==> src/rtl/param_control_unit.sv <==
// Microcontroller sequencer: variable-length fetch over a req/ready bus, decode and one-cycle execute,
// plus memory load/store, jumps, conditional branches and a HALT/resume debug state.
module param_control_unit #(
  parameter int DATA_W = 8,
  parameter int REG_AW = 4
) (
  input  logic              clk,
  input  logic              reset,
  input  logic [DATA_W-1:0] mem_rdata,
  input  logic              mem_ready,
  input  logic [3:0]        CCR_Result,
  input  logic              resume,
  output logic              mem_req,
  output logic              mem_we,
  output logic              mem_addr_src,
  output logic              IR_Load,
  output logic              PC_Inc,
  output logic              PC_Load,
  output logic              PC_Src,
  output logic [REG_AW-1:0] reg_read_addr_A,
  output logic [REG_AW-1:0] reg_read_addr_B,
  output logic [REG_AW-1:0] reg_write_addr,
  output logic              reg_write_enable,
  output logic [1:0]        wb_sel,
  output logic [3:0]        ALU_Sel,
  output logic              ALU_A_PC,
  output logic              ALU_B_Sel,
  output logic              CCR_Load,
  output logic [DATA_W-1:0] immediate_out,
  output logic [DATA_W-1:0] address_out,
  output logic              halted,
  output logic              illegal_op
);

  typedef enum logic [2:0] {
    S_FETCH_OP,
    S_FETCH_OPND,
    S_EXEC,
    S_MEM,
    S_HALT
  } state_t;

  state_t            r_state, w_next;
  logic [7:0]        r_opcode;
  logic [DATA_W-1:0] r_op1, r_op2;
  logic [1:0]        r_cnt;
  logic              r_idx;
  logic              w_last_opnd;
  logic              w_taken;
  logic              w_unused_ok;

  function automatic logic [1:0] opnd_count(input logic [7:0] op);
    case (op)
      8'hA0, 8'hA1, 8'h20, 8'h21, 8'h22, 8'h23,
      8'h24, 8'h25, 8'h26, 8'h30:                         opnd_count = 2'd1;
      8'h80, 8'h81, 8'h82, 8'h90, 8'h91, 8'h92,
      8'h93, 8'h94:                                       opnd_count = 2'd2;
      default:                                            opnd_count = 2'd0;
    endcase
  endfunction

  // Flag V is not used by any branch condition
  assign w_unused_ok = CCR_Result[1];
  assign w_last_opnd = r_idx || (r_cnt == 2'd1);

  always_comb begin
    w_taken = 1'b0;
    case (r_opcode)
      8'h20: w_taken = 1'b1;
      8'h21: w_taken = CCR_Result[0];
      8'h22: w_taken = !CCR_Result[0];
      8'h23: w_taken = !CCR_Result[2];
      8'h24: w_taken = CCR_Result[2];
      8'h25: w_taken = CCR_Result[3];
      8'h26: w_taken = !CCR_Result[3];
      default: w_taken = 1'b0;
    endcase
  end

  assign immediate_out = (r_opcode == 8'h80) ? r_op2 : r_op1;
  assign address_out   = ((r_opcode == 8'h81) || (r_opcode == 8'h82)) ? r_op2 : r_op1;

  always_ff @(posedge clk or negedge reset) begin
    if (!reset) begin
      r_state  <= S_FETCH_OP;
      r_opcode <= 8'h00;
      r_op1    <= '0;
      r_op2    <= '0;
      r_cnt    <= 2'd0;
      r_idx    <= 1'b0;
    end else begin
      r_state <= w_next;
      if (r_state == S_FETCH_OP && mem_ready) begin
        r_opcode <= mem_rdata[7:0];
        r_cnt    <= opnd_count(mem_rdata[7:0]);
        r_idx    <= 1'b0;
      end
      if (r_state == S_FETCH_OPND && mem_ready) begin
        if (!r_idx) r_op1 <= mem_rdata;
        else        r_op2 <= mem_rdata;
        r_idx <= 1'b1;
      end
    end
  end

  // Outputs are forced low while reset is held so a pending bus request drops at once
  always_comb begin
    w_next           = r_state;
    mem_req          = 1'b0;
    mem_we           = 1'b0;
    mem_addr_src     = 1'b0;
    IR_Load          = 1'b0;
    PC_Inc           = 1'b0;
    PC_Load          = 1'b0;
    PC_Src           = 1'b0;
    reg_read_addr_A  = '0;
    reg_read_addr_B  = '0;
    reg_write_addr   = '0;
    reg_write_enable = 1'b0;
    wb_sel           = 2'b00;
    ALU_Sel          = 4'd0;
    ALU_A_PC         = 1'b0;
    ALU_B_Sel        = 1'b0;
    CCR_Load         = 1'b0;
    halted           = 1'b0;
    illegal_op       = 1'b0;
    if (reset) begin
      case (r_state)
        S_FETCH_OP: begin
          mem_req = 1'b1;
          IR_Load = mem_ready;
          PC_Inc  = mem_ready;
          if (mem_ready)
            w_next = (opnd_count(mem_rdata[7:0]) == 2'd0) ? S_EXEC : S_FETCH_OPND;
        end
        S_FETCH_OPND: begin
          mem_req = 1'b1;
          PC_Inc  = mem_ready;
          if (mem_ready && w_last_opnd) w_next = S_EXEC;
        end
        S_EXEC: begin
          w_next = S_FETCH_OP;
          case (r_opcode)
            8'h90, 8'h91, 8'h92, 8'h93, 8'h94: begin
              case (r_opcode)
                8'h90:   ALU_Sel = 4'd0;
                8'h91:   ALU_Sel = 4'd1;
                8'h92:   ALU_Sel = 4'd4;
                8'h93:   ALU_Sel = 4'd5;
                default: ALU_Sel = 4'd6;
              endcase
              reg_read_addr_A  = r_op1[REG_AW-1:0];
              reg_read_addr_B  = r_op2[REG_AW-1:0];
              reg_write_addr   = r_op1[REG_AW-1:0];
              reg_write_enable = 1'b1;
              CCR_Load         = 1'b1;
            end
            8'hA0, 8'hA1: begin
              ALU_Sel          = (r_opcode == 8'hA0) ? 4'd7 : 4'd8;
              reg_read_addr_A  = r_op1[REG_AW-1:0];
              reg_write_addr   = r_op1[REG_AW-1:0];
              reg_write_enable = 1'b1;
              CCR_Load         = 1'b1;
            end
            8'h80: begin
              reg_write_addr   = r_op1[REG_AW-1:0];
              reg_write_enable = 1'b1;
              wb_sel           = 2'b01;
            end
            8'h81, 8'h82: w_next = S_MEM;
            8'h20, 8'h21, 8'h22, 8'h23, 8'h24, 8'h25, 8'h26: begin
              ALU_A_PC  = 1'b1;
              ALU_B_Sel = 1'b1;
              PC_Load   = w_taken;
            end
            8'h30: begin
              PC_Load = 1'b1;
              PC_Src  = 1'b1;
            end
            8'h00: ;
            8'hFF: w_next = S_HALT;
            default: illegal_op = 1'b1;
          endcase
        end
        S_MEM: begin
          mem_req      = 1'b1;
          mem_addr_src = 1'b1;
          if (r_opcode == 8'h82) begin
            mem_we          = 1'b1;
            reg_read_addr_A = r_op1[REG_AW-1:0];
          end else begin
            reg_write_enable = mem_ready;
            reg_write_addr   = r_op1[REG_AW-1:0];
            wb_sel           = 2'b10;
          end
          if (mem_ready) w_next = S_FETCH_OP;
        end
        S_HALT: begin
          halted = 1'b1;
          if (resume) w_next = S_FETCH_OP;
        end
        default: w_next = S_FETCH_OP;
      endcase
    end
  end

endmodule
==> config.mk <==
export PLATFORM = asap7
export DESIGN_NAME = param_control_unit
export DESIGN_NICKNAME = d
export VERILOG_FILES = /design/src/rtl/param_control_unit.sv
export SDC_FILE = /design/constraint.sdc
export NUM_CORES = 1
export LEC_CHECK = 0
export CORE_MARGIN = 1
export CORE_UTILIZATION = 60
export CORNER = BC
export DETAILED_ROUTE_END_ITERATION = 6
export DONT_BUFFER_PORTS = 1
export GPL_TIMING_DRIVEN = 0
export HOLD_SLACK_MARGIN = 6.0
export PLACE_DENSITY = 0.77
export SYNTH_ARGS = -nofsm -noshare
export SYNTH_HDL_FRONTEND = slang
export SYNTH_SLANG_ARGS = --single-unit
==> constraint.sdc <==
# times in ps, capacitances in fF
create_clock -name clk -period 564 [get_ports clk]
set_input_delay 141 -clock clk [delete_from_list [all_inputs] [get_ports clk]]
set_output_delay 141 -clock clk [all_outputs]
set_load 0.5 [all_outputs]
After elaboration in Yosys (flattened, before gate mapping)
Cells that the tools add are included.
- register bits: 30
- input bits: 16
- output and inout port bits: 47
- logic and storage cells: 147
- eq/ne operators: 46
- multiplexer cells: 68
- bitwise gates (word level): 1
- reduce and logical (&&, ||, !) cells: 26
- operators by type and width (kind ; number):
    8-bit equality test (second input constant) ; 21
    8-bit by 6-bit equality test with 1-bit output (second input constant) ; 16
    4-bit 2-to-1 mux ; 12
    1-bit 2-to-1 mux ; 33
    4-bit one-hot mux with 2 select lines ; 3
    20-bit OR reduction ; 1
    8-bit 2-to-1 mux ; 2
    8-bit OR reduction ; 2
    3-bit one-hot mux with 5 select lines ; 1
    7-bit OR reduction ; 2
    2-bit 2-to-1 mux ; 6
    3-bit 2-to-1 mux ; 4
    3-bit one-hot mux with 4 select lines ; 1
    10-bit OR reduction ; 1
    8-bit zero test ; 1
    2-bit one-hot mux with 2 select lines ; 2
    1-bit one-hot mux with 7 select lines ; 1
    3-bit by 2-bit equality test with 1-bit output (second input constant) ; 2
    2-bit != test (second input constant) ; 3
    3-bit one-hot mux with 2 select lines ; 1
    2-bit OR reduction ; 3
    5-bit AND reduction ; 1
    5-bit OR reduction ; 1
    1-bit one-hot mux with 2 select lines ; 2
    13 further kinds ; 19

Logic depth before layout (Yosys ltp)
Gate-level depths: netlist (run 1).
- depth after elaboration: 10
- depth in mapped cells: 7
- gate-level depth less buffers: 5

Worst setup path after synthesis (run 1)
No wires, ideal clock.
- kind: input to output
- start: in reset
- end: out reg_write_addr[0]
- arrival: 240.6 ps
- required time: 423.0 ps
- slack: 182.4 ps
- stages on the path: 4
- buffers on the path: 0
- path through: AND3x1 -> AND2x2 -> OA31x2 -> OA21x2
- longest elaborated chain between the ends: 1
- ends and longest elaborated chain (item ; RTL line ; RTL):
    start, declared ; 8 ; input logic reset,
    4-bit 2-to-1 mux ; 127 ; if (reset) begin
    end, declared ; 22 ; output logic [REG_AW-1:0] reg_write_addr,
No other way between the ends.

Final worst setup path (run 1)
- start: in reset
- end: out reg_write_addr[3]
The elaborated chain is that of the path after synthesis.

==> flow_metrics.py, run 1 <==
metrics = {
    "run_status": {
        "status": "finished clean",
    },
    "power": {
        "comb_power_share_pct": 51.4,
        "total_power_uw": 492,
        "powerDensity_nw_per_um2": 13300,
        "switchingPower_uw": 197,
        "switching_share_pct": 40.2,
        "clock_power_share_pct": 12.5,
        "p_int_uw": 294,
        "ir_drop_uv": 2210,
        "p_leak_nw": 19.6,
        "p_seq_share_pct": 36.1,
    },
    "global_routing": {
        "grt_pass1_vias": 2269,
        "grt_max_degree": 39,
        "grtUsageTotal_pct": 9.44,
        "overflow": 0,
        "grt_pass1_wl_um": 1060,
    },
    "detailed_routing": {
        "drt_iter0_markers": 61,
        "via_per_inst": 7.11,
        "dr.pass1.iters": 3,
        "wl_um": 664,
        "antenna_left": 0,
        "drc": 0,
        "avgRoutedWirePerCell_um": 1.85,
        "vias": 2552,
    },
    "place": {
        "gp_congestion": 0.546,
        "dp_hpwl_um": 520,
        "portBuffers": 0,
    },
    "hold_path": {
        "holdPathStages": 1,
        "worstHoldPathType": "flip-flop to flip-flop",
        "worstHoldEndpoint": "r_idx",
        "min-delay-start": "r_idx",
    },
    "sta": {
        "fin_tns_setup_ps": 0,
        "final-hold-violation-count": 0,
        "period_needed_ps": 402,
        "setup_viol": 0,
        "rsz0062_at_grt": "no",
        "clock_skew_ps": 2.77,
        "maxSlewHeadroom_pct": 85.3,
        "clock.fmax_ghz": 2.49,
        "maxSlewViolCount": 0,
        "tightestPinTransition_ps": 47.1,
        "period_share_pct": 71.2,
    },
    "synthesis": {
        "ys_types": 33,
        "yosysSeqAreaShare_pct": 34.3,
        "ys_ff_latch": 30,
        "postSynthAreaPerCell_um2": 0.124,
        "ys_warn_count": 1,
        "netlist_area_um2": 33.2,
        "syn_inst": 268,
    },
    "flow_run": {
        "cap_violations": 0,
    },
    "setup_path": {
        "reg2reg_from": "r_opcode[7]",
        "worstSetupEndpointType": "primary output",
        "critical-path-top-delay-family": "simple AND/OR/NAND/NOR gates",
        "critPathMaxStageDelay_ps": 34,
        "rr_worst_depth": 6,
        "crit_chain": "AND3x1 -> AND2x2 -> OA31x2 -> OA21x2",
        "slowest_stage": "AND3x1",
        "critPathLaunchType": "input port",
        "r2r-end": "r_state[0]",
        "crit_required_ps": 423,
        "cp_max_fo": 38,
        "crit_type": "input port to primary output",
        "ff2ff_setup_slack_ps": 367,
        "crit_buf_inv": 0,
        "cp.arrival_ps": 261,
    },
    "floorplan": {
        "num_rows": 27,
        "die_y_um": 9.43,
        "die_w_um": 9.43,
        "die-area_um2": 89.0,
        "initial_core_util_pct": 61.5,
        "design.core.area_um2": 53.9,
        "ios": 63,
    },
    "clocking": {
        "cts_hold_buffers": 0,
        "htreeDepth": 2,
        "clk_path_buf_depth": 2,
        "post-cts-setup-buffers": 0,
        "cts_tree": "done",
        "clkSinkCount": 30,
        "numCtsBuffers": 5,
        "clock_latency_ps": 37,
        "cts-root-buf": "BUFx2",
        "cts-resized-gates": 0,
        "clk_pin_slew_ps": 22,
    },
    "layout": {
        "drive_gt1_share_pct": 27.2,
        "layout_commonest_cell": "NOR2x1",
        "syn_to_final_growth_pct": 11.2,
        "diodes": 0,
        "final_cell_mix": "34 x NOR2x1, 33 x AO21x1, 30 x DFFASRHQNx1, 30 x TIEHIx1, 28 x OA21x2",
        "nNetsFinal": 320,
        "num-fill-cells": 333,
    },
}
[registers in the layout (all words and copies together), names as in the netlist]
name and count:
r_opcode 8, r_op2 8, r_idx 1, r_cnt 2, r_state 3, r_op1 8
[Yosys cell counts]
cell type / number / area share, %
AND5x1: 5 / 1.8
AND3x1: 19 / 5.0
INVx2: 3 / 0.53
AO211x2: 1 / 0.70
BUFx2: 7 / 1.5
AOI211x1: 1 / 0.53
AO21x1: 33 / 8.7
BUFx3: 10 / 2.6
OA31x2: 1 / 0.66
INVx1: 21 / 2.8
DFFASRHQNx1: 30 / 34
AND2x4: 1 / 0.44
OR4x1: 3 / 0.92
TIEHIx1: 1 / 0.13
AND3x2: 1 / 0.31
XNOR2x2: 1 / 0.48
OR2x2: 1 / 0.26
OA211x2: 6 / 2.1
AO32x1: 1 / 0.35
NAND2x1: 23 / 6.1
AND2x2: 10 / 2.6
AOI21x1: 3 / 1.1
XOR2x2: 1 / 0.48
BUFx6f: 1 / 0.44
NOR2x1: 34 / 9.0
OR3x1: 6 / 1.6
AO31x2: 1 / 0.70
OA21x2: 28 / 8.6
OR5x1: 2 / 0.70
AOI221x1: 1 / 0.62
AND4x1: 6 / 1.8
BUFx4f: 2 / 0.70
OAI21x1: 4 / 1.4
[per-stage QoR]
step                      hold slack [ps]  utilization [%]  cells  cell area (µm²)  worst slack, ps
after floorplan                      42.4                -    297             34.4              182
after global placement               43.9             66.7    351             36.0              166
after detailed placement             44.7             66.7    351             36.0              166
after CTS                            44.7             68.3    359             36.9              166
after global routing                 46.7             68.3    359             36.9              157
final                                45.1             68.3    359             36.9              162
[final cells by class]
type | instances | area, µm² | share of cell area [%]
clock inverter | 1 | 0.0875 | 0.237
sequential | 30 | 11.4 | 30.9
multi-input combinational | 193 | 18.9 | 51.2
buffer | 20 | 1.76 | 4.79
tie | 30 | 1.31 | 3.56
clock buffer | 7 | 0.773 | 2.10
tap | 54 | 1.57 | 4.27
inverter | 24 | 1.09 | 2.97
[cell families (layout without fill, tap and decap cells)]
logic type / count (synthesis) / count (layout) / synth area share, %
XOR/XNOR: 2 / 2 / 0.967
buffers and inverters: 44 / 52 / 8.62
AND/OR/NAND/NOR: 111 / 111 / 30.5
flip-flops: 30 / 30 / 34.3
AO/OA/AOI/OAI: 80 / 80 / 25.5
other: 1 / 30 / 0.132
[metal layers]
metal	vias up	wire length [µm]	GRT usage, %
M1	959	-	-
M2	1358	246	22.6
M3	207	298	16.9
M4	28	92	3.98
M5	0	27	3.04
M6	0	0	0
M7	-	0	0
[worst max-delay path by stage]
stage                     start                end  slack, ps  cells after the start
after global routing      reset  reg_write_addr[3]        157                      4
after global placement    reset  reg_write_addr[2]        166                      4
after detailed placement  reset  reg_write_addr[3]        166                      4
after floorplan           reset  reg_write_addr[0]        182                      4
after CTS                 reset  reg_write_addr[3]        166                      4
final                     reset  reg_write_addr[3]        162                      4
[power groups by stage]
| stage | logic [mW] | clock network (mW) | registers [mW] |
|---|---|---|---|
| after global placement | 0.250 | 0 | 0.179 |
| final | 0.253 | 0.0615 | 0.177 |
| after CTS | 0.253 | 0.0621 | 0.177 |
| after detailed placement | 0.252 | 0 | 0.179 |
| after floorplan | 0.232 | 0 | 0.174 |
| after global routing | 0.265 | 0.0642 | 0.180 |
No activity file was read; power rests on OpenSTA's default activity.
==> run 2: changes to the inputs <==
--- a/config.mk
+++ b/config.mk
@@ -6,7 +6,7 @@
 export NUM_CORES = 1
 export LEC_CHECK = 0
 export CORE_MARGIN = 1
-export CORE_UTILIZATION = 60
+export CORE_UTILIZATION = 57
 export CORNER = BC
 export DETAILED_ROUTE_END_ITERATION = 6
 export DONT_BUFFER_PORTS = 1
==> constraint.sdc (replaced) <==
# times in ps, capacitances in fF
create_clock -name clk -period 345 [get_ports clk]
set_input_delay 86.25 -clock clk [delete_from_list [all_inputs] [get_ports clk]]
set_output_delay 86.25 -clock clk [all_outputs]
set_load 0.5 [all_outputs]
==> run 2 against run 1 <==
Final cell count is the same. Setup slack got worse by 140 ps. Non-clock buffer count stayed put. Combinational power grew 64%. Register-to-register slack got worse by 220 ps. Hold slack worse by 18 ps. Critical endpoint is now reg_write_addr[0]. Highest routed layer unchanged.
==> flow_metrics.py, run 2 (synthesis gave the netlist of run 1 again) <==
metrics = {
    "floorplan": {
        "initial_core_util_pct": 60.2,
        "num_rows": 27,
        "die_y_um": 9.63,
        "die-area_um2": 92.7,
        "design.core.area_um2": 55.1,
        "die_w_um": 9.63,
        "ios": 63,
    },
    "detailed_routing": {
        "vias": 2610,
        "m2_length_um": 249,
        "avgRoutedWirePerCell_um": 1.94,
        "antenna_left": 0,
        "dr.pass1.iters": 4,
        "via_per_inst": 7.27,
        "m3_length_um": 323,
        "wl_um": 698,
        "drc": 0,
        "wl_m4_um": 94,
        "drt_iter0_markers": 92,
        "top_layer_used": "M5",
    },
    "setup_path": {
        "cp.arrival_ps": 238,
        "worstSetupEndpointType": "primary output",
        "r2r-end": "r_state[0]",
        "cp_max_fo": 8,
        "crit_type": "flip-flop to primary output",
        "ff2ff_setup_slack_ps": 145,
        "rr_worst_depth": 6,
        "critPathLaunchType": "flip-flop",
        "setup.worst_path.start": "r_state[1]",
        "crit_required_ps": 259,
        "reg2reg_from": "r_opcode[7]",
    },
    "power": {
        "powerDensity_nw_per_um2": 21900,
        "p_leak_nw": 19.6,
        "ir_drop_uv": 4000,
    },
    "sta": {
        "rsz0062_at_grt": "no",
        "clock_skew_ps": 2.84,
        "fin_ws_ps": 20.4,
        "tightestPinTransition_ps": 47.0,
        "maxSlewViolCount": 0,
        "final-hold-violation-count": 0,
        "period_needed_ps": 325,
        "maxSlewHeadroom_pct": 85.3,
        "fin_tns_setup_ps": 0,
        "holdWs_ps": 27.4,
        "period_share_pct": 94.1,
        "clock.fmax_ghz": 3.08,
        "setup_viol": 0,
    },
    "clocking": {
        "cts_hold_buffers": 0,
        "clk_pin_slew_ps": 23,
        "cts-root-buf": "BUFx2",
        "cts_tree": "done",
        "numCtsBuffers": 5,
        "post-cts-setup-buffers": 0,
        "htreeDepth": 2,
        "clock_latency_ps": 37,
        "clkSinkCount": 30,
        "cts-resized-gates": 0,
        "clk_path_buf_depth": 2,
    },
    "layout": {
        "num-fill-cells": 326,
        "biggestRegsByFlops": "r_op1 (8), r_op2 (8), r_opcode (8)",
        "regArea_um2": 11.4,
        "nNetsFinal": 320,
        "final_cell_mix": "34 x NOR2x1, 33 x AO21x1, 30 x DFFASRHQNx1, 30 x TIEHIx1, 28 x OA21x2",
        "syn_to_final_growth_pct": 11.2,
        "layout_commonest_cell": "NOR2x1",
        "diodes": 0,
        "drive_gt1_share_pct": 27.2,
        "multiInputGateArea_um2": 18.9,
    },
    "global_routing": {
        "grtUsageTotal_pct": 9.52,
        "overflow": 0,
        "grt_pass1_vias": 2266,
        "grt_max_degree": 39,
        "grt_pass1_wl_um": 1110,
    },
    "place": {
        "gp_congestion": 0.562,
        "dp_worst_setup_slack_ps": 54.8,
        "portBuffers": 0,
        "dp_hpwl_um": 535,
    },
    "flow_run": {
        "cap_violations": 0,
    },
    "run_status": {
        "status": "finished clean",
    },
    "hold_path": {
        "worstHoldPathType": "input port to asynchronous set/reset pin",
    },
}
==> run 2: cell counts in the layout (fill, tap and decap cells not counted) <==
Identical to the previous run, type by type.
==> run 2: how the worst max path moves through the flow <==
| stage | end | slack, ps | cells after the start |
|---|---|---|---|
| floorplan | reg_write_addr[0] | 73 | 4 |
| global placement | reg_write_addr[3] | 56 | 4 |
| detailed placement | reg_write_addr[0] | 55 | 4 |
| CTS | reg_write_addr[0] | 22 | 5 |
| global route | reg_write_addr[0] | 12 | 5 |
| finish | reg_write_addr[0] | 20 | 5 |
==> run 2: layout make-up <==
cell class,count,share of cell area [%]
multi-input combinational,193,51.2
clock inverter,1,0.237
sequential,30,30.9
inverter,24,2.97
tie,30,3.56
tap,54,4.27
buffer,20,4.79
clock buffer,7,2.10
==> run 2: critical path: stages (launching register included) <==
cell	delay (ps)
DFFASRHQNx1	61
INVx1	24
AND3x1	37
AND2x2	30
OA31x2	29
OA21x2	18
==> run 2: per-stage QoR <==
stage          area (µm²)  utilization [%]  instances  power, mW
2_1_floorplan        34.4                -        297      0.664
3_5_place_dp         36.0             65.3        351      0.706
5_1_grt              36.9             66.9        359      0.836
6_report             36.9             66.9        359      0.807
4_1_cts              36.9             66.9        359      0.806
3_3_place_gp         36.0             65.3        351      0.701
==> run 2: where the power goes <==
group	leakage [nW]	internal (mW)	switching, mW	total (mW)
registers	3.45	0.215	0.0752	0.290
logic	15.5	0.212	0.202	0.415
clock network	0.663	0.0538	0.0486	0.102
total	19.6	0.481	0.326	0.807
==> run 2: per-layer routing <==
layer  track usage [%]  vias up
M1                   -      959
M2                22.9     1414
M3                17.8      199
M4                3.58       38
M5                2.55        0
M6                   0        0
M7                   0        -
==> run 3: changes to the inputs <==
--- a/config.mk
+++ b/config.mk
@@ -10,7 +10,6 @@
 export CORNER = BC
 export DETAILED_ROUTE_END_ITERATION = 6
 export DONT_BUFFER_PORTS = 1
-export GPL_TIMING_DRIVEN = 0
 export HOLD_SLACK_MARGIN = 6.0
 export PLACE_DENSITY = 0.77
 export SYNTH_ARGS = -nofsm -noshare
==> run 3 against run 2 <==
Critical path depth did not move. Design area fell by 5.0%. Die area did not move. Clock power fell by 23%. Maximum frequency rose by 0.17%. Setup slack improved by 0.54 ps. Register-to-register slack got worse by 13 ps. Routed wire length fell by 6.7%. Clock skew fell by 0.40 ps. First-iteration DRC count rose by 8.7%. Hold slack improved by 0.61 ps. Non-clock buffer count fell by 18.
==> flow_metrics.py, run 3 (synthesis gave the netlist of run 1 again) <==
metrics = {
    "setup_path": {
        "crit_required_ps": 259,
        "r2r-end": "r_state[0]",
        "reg2reg_from": "r_opcode[1]",
        "cp.arrival_ps": 238,
        "ff2ff_setup_slack_ps": 132,
        "cp_max_fo": 8,
        "critPathLaunchType": "flip-flop",
        "worstSetupEndpointType": "primary output",
        "crit_type": "flip-flop to primary output",
        "rr_worst_depth": 5,
    },
    "detailed_routing": {
        "m3_length_um": 300,
        "drt_iter0_markers": 100,
        "avgRoutedWirePerCell_um": 1.91,
        "wl_um": 651,
        "m2_length_um": 222,
        "vias": 2440,
        "dr.pass1.iters": 4,
        "via_per_inst": 7.18,
        "drc": 0,
        "wl_m4_um": 97,
        "antenna_left": 0,
    },
    "place": {
        "gp_congestion": 0.553,
        "dp_worst_setup_slack_ps": 54.7,
        "portBuffers": 0,
        "dp_hpwl_um": 489,
        "dpl-instance-area_um2": 34.4,
    },
    "clocking": {
        "clock_latency_ps": 36,
        "post-cts-setup-buffers": 0,
        "clk_path_buf_depth": 2,
        "htreeDepth": 2,
        "cts-root-buf": "BUFx2",
        "cts-resized-gates": 0,
        "clkSinkCount": 30,
        "cts_tree": "done",
        "clk_pin_slew_ps": 22,
        "cts_hold_buffers": 0,
        "numCtsBuffers": 5,
    },
    "sta": {
        "maxSlewViolCount": 0,
        "setup_viol": 0,
        "clock.fmax_ghz": 3.09,
        "period_needed_ps": 324,
        "rsz0062_at_grt": "no",
        "clock_skew_ps": 2.44,
        "final-hold-violation-count": 0,
        "fin_tns_setup_ps": 0,
        "fin_ws_ps": 20.9,
        "period_share_pct": 93.9,
        "holdWs_ps": 28.0,
        "maxSlewHeadroom_pct": 67.1,
        "tightestPinTransition_ps": 105,
    },
    "layout": {
        "final_cell_mix": "34 x NOR2x1, 33 x AO21x1, 30 x DFFASRHQNx1, 30 x TIEHIx1, 28 x OA21x2",
        "biggestRegsByFlops": "r_op1 (8), r_op2 (8), r_opcode (8)",
        "nNetsFinal": 302,
        "postLayoutCellArea_um2": 35.0,
        "diodes": 0,
        "multiInputGateArea_um2": 18.9,
        "drive_gt1_share_pct": 22.4,
        "regArea_um2": 11.4,
        "num-fill-cells": 321,
        "syn_to_final_growth_pct": 5.63,
        "layout_commonest_cell": "NOR2x1",
    },
    "power": {
        "p_leak_nw": 17.7,
        "total_power_uw": 756,
        "ir_drop_uv": 3680,
        "powerDensity_nw_per_um2": 21600,
    },
    "floorplan": {
        "initial_core_util_pct": 60.2,
        "die_y_um": 9.63,
        "die-area_um2": 92.7,
        "design.core.area_um2": 55.1,
        "ios": 63,
        "num_rows": 27,
        "die_w_um": 9.63,
    },
    "global_routing": {
        "grt_pass1_wl_um": 1030,
        "overflow": 0,
        "grtUsageTotal_pct": 8.82,
        "grt_pass1_vias": 2112,
        "grt_max_degree": 39,
    },
    "run_status": {
        "status": "finished clean",
    },
    "flow_run": {
        "cap_violations": 0,
    },
    "hold_path": {
        "worstHoldPathType": "input port to asynchronous set/reset pin",
    },
}
[run 3: cell count changes in the layout (fill, tap and decap cells not counted)]
| cell | change |
|---|---|
| INVx3 | +1 |
| BUFx6f | -1 |
| BUFx2 | -7 |
| BUFx12 | -1 |
| INVx4 | -1 |
| BUFx3 | -8 |
| BUFx4f | -2 |
[run 3: power breakdown]
group	switching, mW	internal, mW
logic	0.171	0.196
registers	0.0964	0.215
clock network	0.0447	0.0340
[run 3: layer usage]
metal | vias to the layer above | global-route usage (%) | part of all wire, %
M1 | 922 | - | -
M2 | 1301 | 19.7 | 34
M3 | 178 | 16.7 | 46
M4 | 39 | 4.17 | 15
M5 | 0 | 2.74 | 4.6
M6 | 0 | 0 | 0
M7 | - | 0 | 0
[run 3: how the worst max path moves through the flow]
stage	start	slack, ps	to	cells after the start
global route	r_state[1]	14	reg_write_addr[2]	5
finish	r_state[1]	21	reg_write_addr[3]	5
global placement	reset	57	reg_write_addr[1]	4
floorplan	reset	73	reg_write_addr[0]	4
CTS	r_state[1]	23	reg_write_addr[3]	5
detailed placement	reset	55	reg_write_addr[3]	4
[run 3: stage by stage]
stage	util, %	cells
global route	63.5	340
CTS	63.5	340
global placement	62.4	333
detailed placement	62.4	333
finish	63.5	340
floorplan	-	297
[run 3: area by class of cell]
cell class,count,share of cell area (%)
clock inverters,1,0.208
well taps,54,4.50
multi-input cells,193,53.9
repair buffers,2,0.500
clock buffers,6,1.54
flip-flops and latches,30,32.5
inverters,24,3.12
tie cells,30,3.75
[run 3: critical path, stage by stage, from the launching register on]
cell and delay (ps):
DFFASRHQNx1 60, INVx1 24, AND3x1 37, AND2x2 31, OA31x2 29, OA21x2 18
